--- config.mk ---
export PLATFORM = asap7
export DESIGN_NAME = syn_clk_div_bank
export DESIGN_NICKNAME = d
export VERILOG_FILES = /design/src/rtl/syn_clk_div_bank.sv
export SDC_FILE = /design/constraint.sdc
export NUM_CORES = 1
export LEC_CHECK = 0
export ABC_CLOCK_PERIOD_IN_PS = 470
export BUFFER_PORTS_ARGS = -buffer_cell BUFx3_ASAP7_75t_R
export CORE_UTILIZATION = 40
export CORNER = BC
export DETAILED_ROUTE_END_ITERATION = 7
export SLEW_MARGIN = 20
export SYNTH_ARGS = -nofsm -noshare
export SYNTH_HDL_FRONTEND = slang
export SYNTH_SLANG_ARGS = --single-unit
--- constraint.sdc ---
# times in ps, capacitances in fF
create_clock -name clk_ir -period 470 [get_ports clk_ir]
set_input_delay 94 -clock clk_ir [delete_from_list [all_inputs] [get_ports clk_ir]]
set_output_delay 94 -clock clk_ir [all_outputs]
set_load 0.5 [all_outputs]
--- src/rtl/syn_clk_div_bank.sv ---
// Bank of programmable clock dividers plus a software-triggered reset-pulse
// generator, all configured over the cortex local bus.
module syn_clk_div_bank #(
  parameter int unsigned NUM_CHNLS = 4,
  parameter int unsigned CNT_W     = 16,
  parameter int unsigned LB_ADDR_W = 8,
  parameter int unsigned RST_HOLD  = 16
) (
  input  logic                 clk_ir,
  input  logic                 rst_il,
  input  logic                 av_read_ih,
  input  logic                 av_write_ih,
  input  logic [LB_ADDR_W-1:0] av_addr_id,
  input  logic [31:0]          av_write_data_id,
  output logic                 av_wait_req_oh,
  output logic                 av_read_data_valid_oh,
  output logic [31:0]          av_read_data_od,
  output logic [NUM_CHNLS-1:0] clk_div_od,
  output logic [NUM_CHNLS-1:0] tick_oh,
  output logic                 sw_rst_ol
);

  localparam int unsigned HOLD_W = $clog2(RST_HOLD + 1);
  localparam int unsigned PCNT_W = (CNT_W > HOLD_W) ? CNT_W : HOLD_W;

  typedef enum logic [1:0] {ST_IDLE, ST_DELAY, ST_RUN} ch_state_e;

  logic [NUM_CHNLS-1:0]            r_ctrl;
  logic [CNT_W-1:0]                r_pw;
  logic [NUM_CHNLS-1:0][CNT_W-1:0] r_half_cfg;
  logic [NUM_CHNLS-1:0][CNT_W-1:0] r_dly_cfg;
  logic                            r_trig;
  logic [PCNT_W-1:0]               r_pcnt;
  logic                            r_sw_rst;
  logic                            r_rd_valid;
  logic [31:0]                     r_rd_data;

  logic                            w_rd_en;
  logic                            w_busy;
  logic [CNT_W-1:0]                w_pw_eff;
  logic [31:0]                     w_rd_data;
  logic                            w_unused_wdata;

  // A write wins a collision; the stalled read is retried by the master.
  assign w_rd_en        = av_read_ih & ~av_write_ih;
  assign av_wait_req_oh = av_read_ih & av_write_ih;
  assign w_busy         = r_trig | (r_pcnt != '0);
  assign w_pw_eff       = (r_pw == '0) ? CNT_W'(1) : r_pw;
  assign w_unused_wdata = ^av_write_data_id;

  always_ff @(posedge clk_ir or negedge rst_il) begin
    if (!rst_il) begin
      r_ctrl     <= '0;
      r_pw       <= CNT_W'(1);
      r_half_cfg <= {NUM_CHNLS{CNT_W'(1)}};
      r_dly_cfg  <= '0;
      r_trig     <= 1'b0;
    end else begin
      r_trig <= 1'b0;
      if (av_write_ih) begin
        if (av_addr_id == LB_ADDR_W'(0)) r_ctrl <= av_write_data_id[NUM_CHNLS-1:0];
        if (av_addr_id == LB_ADDR_W'(1)) begin
          r_pw   <= av_write_data_id[CNT_W-1:0];
          r_trig <= av_write_data_id[31];
        end
        for (int i = 0; i < NUM_CHNLS; i++) begin
          if (av_addr_id == LB_ADDR_W'(2 + 2 * i)) r_half_cfg[i] <= av_write_data_id[CNT_W-1:0];
          if (av_addr_id == LB_ADDR_W'(3 + 2 * i)) r_dly_cfg[i]  <= av_write_data_id[CNT_W-1:0];
        end
      end
    end
  end

  // Reset pulse: the power-on hold and software pulses share one down-counter.
  always_ff @(posedge clk_ir or negedge rst_il) begin
    if (!rst_il) begin
      r_pcnt   <= PCNT_W'(RST_HOLD);
      r_sw_rst <= 1'b0;
    end else if (r_trig) begin
      r_pcnt   <= PCNT_W'(w_pw_eff);
      r_sw_rst <= 1'b0;
    end else if (r_pcnt != '0) begin
      if (r_pcnt == PCNT_W'(1)) r_sw_rst <= 1'b1;
      r_pcnt <= r_pcnt - PCNT_W'(1);
    end
  end

  assign sw_rst_ol = r_sw_rst;

  always_comb begin
    w_rd_data = '0;
    if (av_addr_id == LB_ADDR_W'(0)) w_rd_data = 32'(r_ctrl);
    if (av_addr_id == LB_ADDR_W'(1)) begin
      w_rd_data     = 32'(r_pw);
      w_rd_data[31] = w_busy;
    end
    for (int i = 0; i < NUM_CHNLS; i++) begin
      if (av_addr_id == LB_ADDR_W'(2 + 2 * i)) w_rd_data = 32'(r_half_cfg[i]);
      if (av_addr_id == LB_ADDR_W'(3 + 2 * i)) w_rd_data = 32'(r_dly_cfg[i]);
    end
  end

  always_ff @(posedge clk_ir or negedge rst_il) begin
    if (!rst_il) begin
      r_rd_valid <= 1'b0;
      r_rd_data  <= '0;
    end else begin
      r_rd_valid <= w_rd_en;
      if (w_rd_en) r_rd_data <= w_rd_data;
    end
  end

  assign av_read_data_valid_oh = r_rd_valid;
  assign av_read_data_od       = r_rd_data;

  for (genvar gi = 0; gi < NUM_CHNLS; gi++) begin : g_chnl
    ch_state_e        r_state, w_state_nxt;
    logic [CNT_W-1:0] r_cnt, w_cnt_nxt;
    logic [CNT_W-1:0] r_shadow, w_shadow_nxt;
    logic [CNT_W-1:0] w_half_eff;
    logic             r_div, w_div_nxt;
    logic             r_tick, w_tick_nxt;

    assign w_half_eff = (r_half_cfg[gi] == '0) ? CNT_W'(1) : r_half_cfg[gi];

    always_ff @(posedge clk_ir or negedge rst_il) begin
      if (!rst_il) begin
        r_state  <= ST_IDLE;
        r_cnt    <= '0;
        r_shadow <= CNT_W'(1);
        r_div    <= 1'b0;
        r_tick   <= 1'b0;
      end else begin
        r_state  <= w_state_nxt;
        r_cnt    <= w_cnt_nxt;
        r_shadow <= w_shadow_nxt;
        r_div    <= w_div_nxt;
        r_tick   <= w_tick_nxt;
      end
    end

    // The half-period shadow reloads only on a toggle, so a live HALF write never truncates a phase.
    always_comb begin
      w_state_nxt  = r_state;
      w_cnt_nxt    = r_cnt;
      w_shadow_nxt = r_shadow;
      w_div_nxt    = r_div;
      w_tick_nxt   = 1'b0;
      if (!r_ctrl[gi]) begin
        w_state_nxt = ST_IDLE;
        w_cnt_nxt   = '0;
        w_div_nxt   = 1'b0;
      end else begin
        case (r_state)
          ST_IDLE: begin
            if (r_dly_cfg[gi] == '0) begin
              w_state_nxt  = ST_RUN;
              w_div_nxt    = 1'b1;
              w_tick_nxt   = 1'b1;
              w_shadow_nxt = w_half_eff;
              w_cnt_nxt    = CNT_W'(1);
            end else begin
              w_state_nxt = ST_DELAY;
              w_cnt_nxt   = r_dly_cfg[gi];
            end
          end
          ST_DELAY: begin
            if (r_cnt <= CNT_W'(1)) begin
              w_state_nxt  = ST_RUN;
              w_div_nxt    = 1'b1;
              w_tick_nxt   = 1'b1;
              w_shadow_nxt = w_half_eff;
              w_cnt_nxt    = CNT_W'(1);
            end else begin
              w_cnt_nxt = r_cnt - CNT_W'(1);
            end
          end
          ST_RUN: begin
            if (r_cnt >= r_shadow) begin
              w_div_nxt    = ~r_div;
              w_tick_nxt   = 1'b1;
              w_shadow_nxt = w_half_eff;
              w_cnt_nxt    = CNT_W'(1);
            end else begin
              w_cnt_nxt = r_cnt + CNT_W'(1);
            end
          end
          default: w_state_nxt = ST_IDLE;
        endcase
      end
    end

    assign clk_div_od[gi] = r_div;
    assign tick_oh[gi]    = r_tick;
  end

endmodule
==> flow_metrics.env, run 1 <==
export IMPL_status="finished clean"
export IMPL_ys_seq_elements=328
export IMPL_vias_per_cell=8.36
export IMPL_vias=22200
export IMPL_rrSetupSlack_ps=103
export IMPL_worst_pin_slew_ps=152
export IMPL_peakVddDrop_mv=7.17
export IMPL_clock_skew_ps=8.06
export IMPL_hold_viol=0
export IMPL_syn_inst=2110
export IMPL_dieArea_sq_um=855
export IMPL_die_w_um=29.2
export IMPL_fmax_ghz=2.73
export IMPL_ant_nets=0
export IMPL_post_drt_wl_per_cell_um=2.92
export IMPL_pre_cts_ws_ps=94.3
export IMPL_finalCriticalPeriod_ps=367
export IMPL_power_density_nw_per_um2=15600
export IMPL_setup_viol=0
export IMPL_slew_headroom_pct=52.5
export IMPL_grt_max_degree=102
export IMPL_grtUsagem3_pct=21.4
export IMPL_die_y_um=29.2
export IMPL_syn2layout_area_growth_pct=8.55
export IMPL_cts_root_buffer="BUFx8"
export IMPL_hold_buffers=0
export IMPL_avgSynthCellArea_sq_um=0.141
export IMPL_hpwlAfterDp_mm=5.55
export IMPL_cap_violations=0
export IMPL_multi_input_area_sq_um=152
export IMPL_end_kind="flip-flop"
export IMPL_cts_max_path_buffers=3
export IMPL_wl_m3_mm=3.86
export IMPL_drive_gt1_share_pct=21.7
export IMPL_cts_buffers=20
export IMPL_finalCritPeriodShare_pct=78.1
export IMPL_leakage_nw=171
export IMPL_synth_cell_types=50
export IMPL_drt_iter0_drc=769
export IMPL_start_util_pct=40.4
export IMPL_cpMaxStageDelayCell="DFFASRHQNx1"
export IMPL_io_pins=87
export IMPL_top_usage_layer="M2"
export IMPL_tritoncts="done"
export IMPL_nets=2431
export IMPL_final_cell_mix="DFFASRHQNx1, TIEHIx1, AO21x1, NOR2x1, INVx1"
export IMPL_worstPathRequired_ps=524
export IMPL_seq_area_frac_synth_pct=41.9
export IMPL_clock_sinks=328
export IMPL_crit_arrival_ps=421
export IMPL_post_cts_setup_buffers=0
export IMPL_synthArstFlopShare_pct=100
export IMPL_post_cts_resized=0
export IMPL_grt_overflow=0
export IMPL_drt_wl_total_mm=7.73
export IMPL_diodes=0
export IMPL_m2_length_mm=2.95
export IMPL_register_area_sq_um=124
export IMPL_critPathLaunch="g_chnl[3].r_cnt[1]"
export IMPL_rsz0062_at_grt="false"
export IMPL_rr_worst_depth=8
export IMPL_cp_start_kind="flip-flop"
export IMPL_synth_warnings=1
export IMPL_grtUsagem2_pct=25.8
export IMPL_place_congestion=0.634
export IMPL_grt_pass1_wl_mm=11.3
export IMPL_core_sq_um=735
export IMPL_tns_ps=0
export IMPL_grt_pass1_vias=19100
export IMPL_fin_ws_ps=103
export IMPL_clk_pin_slew_ps=15
export IMPL_first_pass_iters=4
export IMPL_port_buffer_count=56
export IMPL_grtUsagem4_pct=1.96
export IMPL_slowest_delay_ps=69
export IMPL_route_detailed_drc=0
export IMPL_critPathKind="reg -> reg"
export IMPL_wl_m4_um=739
export IMPL_gr_usage_all_layers_pct=10.4
export IMPL_path_cells="AND5x1 > AND4x1 > OR2x2 > OA211x2 > NAND2x1 > AO21x1 > INVx2 > OA21x2"
export IMPL_clock_latency_ps=72
export IMPL_hold_path_class="in -> async"
export IMPL_yosys_most_used_dff="DFFASRHQNx1"
export IMPL_cp_max_fo=17
export IMPL_h_tree_depth=1
export IMPL_synth_area_sq_um=297
export IMPL_r2r_end="g_chnl[3].r_shadow[0]"
export IMPL_drv_slew=0
export IMPL_r2r_start="g_chnl[3].r_cnt[1]"
export IMPL_n_fill_cell=3694
export IMPL_rows=100
export IMPL_endpoint="g_chnl[3].r_shadow[0]"
area by class of cell:
class | count | area share (%)
clock buffers | 25 | 2.11
clock inverters | 9 | 0.403
inverters | 192 | 2.62
multi-input cells | 1424 | 47.1
flip-flops and latches | 328 | 38.6
well taps | 251 | 2.27
tie cells | 343 | 4.65
repair buffers | 78 | 2.32
synthesized netlist by cell type, types with 2 or more instances:
library cell  instances  area (sq um)
DFFASRHQNx1         328           124
AO21x1              236          20.6
NOR2x1              195          17.1
INVx1               190          8.31
BUFx2               152          11.1
AND2x2               98          8.57
AOI21x1              87          10.1
AND3x1               81          7.09
OR3x1                67          5.86
NAND2x1              64          5.60
AND4x1               58          5.92
OA21x2               58          5.92
OA211x2              54          6.30
XNOR2x2              54          8.66
OR2x2                39          3.41
AO22x1               37          4.86
AO221x1              34          4.96
OA22x2               34          4.96
OAI22x1              31          4.52
AND5x1               26          3.03
AO32x1               26          3.03
OAI21x1              26          3.03
OA222x2              19          3.32
AOI22x1              17          2.48
XOR2x2               15          2.41
OR4x1                10          1.02
AO222x2               9          1.57
AOI211x1              8          1.40
BUFx3                 7         0.612
OA33x2                7          1.02
OR5x1                 7         0.816
MAJx2                 6         0.787
AND4x2                4         0.467
AOI221x1              4         0.816
BUFx6f                4         0.583
NOR3x1                2         0.321
OR3x2                 2         0.204
OR4x2                 2         0.233
state kept, by name, summed over array words and instances, names as in the netlist:
signal / count
r_pw: 16
av_read_data_valid_oh: 1
g_chnl.r_state: 8
g_chnl.r_div: 4
g_chnl.r_shadow: 64
g_chnl.r_tick: 4
r_half_cfg: 64
r_dly_cfg: 64
av_read_data_od: 17
r_pcnt: 16
sw_rst_ol: 1
r_ctrl: 4
r_trig: 1
g_chnl.r_cnt: 64
worst min-delay path by stage:
stage / start / to / cells past startpoint
final: rst_il / sw_rst_ol / 1
after global routing: rst_il / sw_rst_ol / 1
after CTS: av_write_data_id[31] / r_trig / 2
after detailed placement: g_chnl[0].r_shadow[0] / g_chnl[0].r_shadow[0] / 1
after global placement: av_read_data_od[31] / av_read_data_od[31] / 1
after floorplan: av_read_data_od[31] / av_read_data_od[31] / 1
critical path: cells and delay by family, from the launching register on:
| family | cells | cell delay (ps) |
|---|---|---|
| AOI/OAI and AO/OA | 3 | 102 |
| buffers and inverters | 1 | 51 |
| DFF | 1 | 69 |
| and+or+nand+nor | 4 | 113 |
per-stage QoR:
| stage | instance area (sq um) | cells | util, % | total power, mW | hold slack, ps |
|---|---|---|---|---|---|
| floorplan | 312 | 2451 | - | 4.00 | 36.9 |
| global placement | 314 | 2615 | 42.7 | 4.19 | 38.3 |
| detailed placement | 314 | 2615 | 42.7 | 4.22 | 38.7 |
| CTS | 322 | 2649 | 43.8 | 5.04 | 30.1 |
| global route | 322 | 2650 | 43.9 | 5.20 | 18.0 |
| finish | 322 | 2650 | 43.9 | 5.04 | 20.1 |
layer usage:
| metal | vias up | part of all wire (%) |
|---|---|---|
| M2 | 12900 | 38 |
| M6 | 0 | 0 |
| M1 | 7708 | - |
| M5 | 0 | 2.3 |
| M4 | 121 | 9.6 |
| M3 | 1443 | 50 |
| M7 | - | 0 |
where the power goes:
| part | internal, mW | switching (mW) | total, mW |
|---|---|---|---|
| Sequential | 1.38 | 0.465 | 1.85 |
| Combinational | 1.17 | 1.20 | 2.37 |
| Clock | 0.419 | 0.406 | 0.825 |
| Total | 2.97 | 2.07 | 5.04 |
kinds of logic (layout without fill, tap and decap cells):
group	after synthesis	count (layout)	share of synthesized area, %
other	2	343	0.0295
and+or+nand+nor	660	660	20.4
xor gates and xnor gates	69	69	3.73
adders and majority gates	6	6	0.265
buffers and inverters	356	304	7.02
AOI/OAI and AO/OA	689	689	26.7
DFF	328	328	41.9
(Power assumes the default switching activity.)
==> run 2: changes to the inputs <==
Settings changed: ABC_CLOCK_PERIOD_IN_PS 470 to 310.
Clock period 470 ps to 310 ps, I/O delays scaled along.
==> flow_metrics.env, run 2 (same netlist as run 1, synthesis figures left out) <==
export IMPL_hpwlAfterDp_mm=5.74
export IMPL_status="finished clean"
export IMPL_route_detailed_drc=0
export IMPL_start_util_pct=40.4
export IMPL_clk_pin_slew_ps=14
export IMPL_post_drt_wl_per_cell_um=2.85
export IMPL_clock_sinks=328
export IMPL_port_buffer_count=56
export IMPL_finalCritPeriodShare_pct=95.6
export IMPL_core_sq_um=735
export IMPL_first_pass_iters=6
export IMPL_peakVddDrop_mv=8.75
export IMPL_pre_cts_ws_ps=21.4
export IMPL_power_density_nw_per_um2=23800
export IMPL_vias=22400
export IMPL_finalCriticalPeriod_ps=296
export IMPL_clock_latency_ps=72
export IMPL_rsz0062_at_grt="false"
export IMPL_rows=100
export IMPL_post_cts_setup_buffers=0
export IMPL_fin_ws_ps=13.6
export IMPL_cts_root_buffer="BUFx8"
export IMPL_grt_overflow=0
export IMPL_cts_buffers=20
export IMPL_drv_slew=0
export IMPL_final_area_sq_um=328
export IMPL_grt_pass1_wl_mm=11.4
export IMPL_place_congestion=0.624
export IMPL_crit_arrival_ps=352
export IMPL_r2r_start="g_chnl[2].r_cnt[0]"
export IMPL_syn2layout_area_growth_pct=10.6
export IMPL_dieArea_sq_um=855
export IMPL_tns_ps=0
export IMPL_fmax_ghz=3.37
export IMPL_nets=2497
export IMPL_vias_per_cell=8.24
export IMPL_cp_max_fo=9
export IMPL_clock_skew_ps=7.16
export IMPL_gr_usage_all_layers_pct=10.5
export IMPL_drt_wl_total_mm=7.74
export IMPL_slew_headroom_pct=51.2
export IMPL_setup_viol=0
export IMPL_cap_violations=0
export IMPL_die_w_um=29.2
export IMPL_grt_pass1_vias=19500
export IMPL_hold_path_class="in -> async"
export IMPL_h_tree_depth=1
export IMPL_n_fill_cell=3750
export IMPL_end_kind="flip-flop"
export IMPL_cts_max_path_buffers=3
export IMPL_worstPathRequired_ps=365
export IMPL_drive_gt1_share_pct=23.9
export IMPL_grt_max_degree=94
export IMPL_drt_iter0_drc=719
export IMPL_final_cell_mix="DFFASRHQNx1, TIEHIx1, AO21x1, NOR2x1, INVx1"
export IMPL_dpl_cell_area_sq_um=320
export IMPL_io_pins=87
export IMPL_hold_viol=0
export IMPL_critPathKind="reg -> reg"
export IMPL_leakage_nw=178
export IMPL_die_y_um=29.2
export IMPL_critPathLaunch="g_chnl[2].r_cnt[0]"
export IMPL_cp_start_kind="flip-flop"
export IMPL_diodes=0
export IMPL_tritoncts="done"
export IMPL_worst_pin_slew_ps=156
export IMPL_ant_nets=0
## run 2: path summary, 6_finish.rpt
path | end | slack [ps] | cells past startpoint
setup / recovery | g_chnl[2].r_cnt[14] | 14 | 8
hold / removal | r_pcnt[0] | 3 | 2
setup reg to reg | g_chnl[2].r_cnt[14] | 14 | 8
hold reg to reg | av_read_data_od[31] | 39 | 1
max in group asynchronous | g_chnl[1].r_cnt[8] | 177 | 4
min in group clk_ir | r_half_cfg[28] | 11 | 2
## run 2: layout make-up
type,count,area [sq um],share of cell area [%]
Tap cell,251,7.32,2.23
Multi-Input combinational cell,1424,152,46.2
Tie cell,343,15.0,4.57
Sequential cell,328,124,37.9
Timing Repair Buffer,144,13.6,4.13
Clock buffer,28,7.44,2.26
Inverter,192,8.44,2.57
Clock inverter,8,0.700,0.213
## run 2: power breakdown
part	total, mW	internal (mW)	switching, mW
sequential	2.69	2.09	0.596
clock	1.29	0.685	0.605
combinational	3.85	1.89	1.96
total	7.83	4.67	3.16
## run 2: layer usage
layer	wire length (um)	vias up	share of wire [%]	GRT usage, %
M7	0	-	0	0
M6	0	0	0	0
M5	162	0	2.1	1.44
M4	731	116	9.4	2.10
M3	3920	1421	51	22.1
M2	2920	13000	38	25.4
M1	-	7842	-	-
## run 2: timing repair
item	CTS	global route
hold buffers	1	1
hold endpoints to repair	1	9
gates resized for setup	0	0
setup endpoints to repair	0	0
## run 2: metrics by stage
stage          hold WS, ps  cells  power (mW)  util, %
3_5_place_dp          38.5   2679        6.55     43.5
4_1_cts               2.95   2716        7.82     44.6
6_report              3.11   2718        7.83     44.7
5_1_grt               2.12   2718        8.08     44.7
3_3_place_gp          38.3   2679        6.50     43.5
2_1_floorplan         36.2   2451        6.07        -
## run 2: worst max-delay path, cell delays in order, from the launching register on
cell and delay, ps:
DFFASRHQNx1 64, OR5x1 46, OR3x1 32, OR4x1 35, OR3x1 32, OR2x2 23, NOR2x1 9, AO221x1 19
AO32x1 18
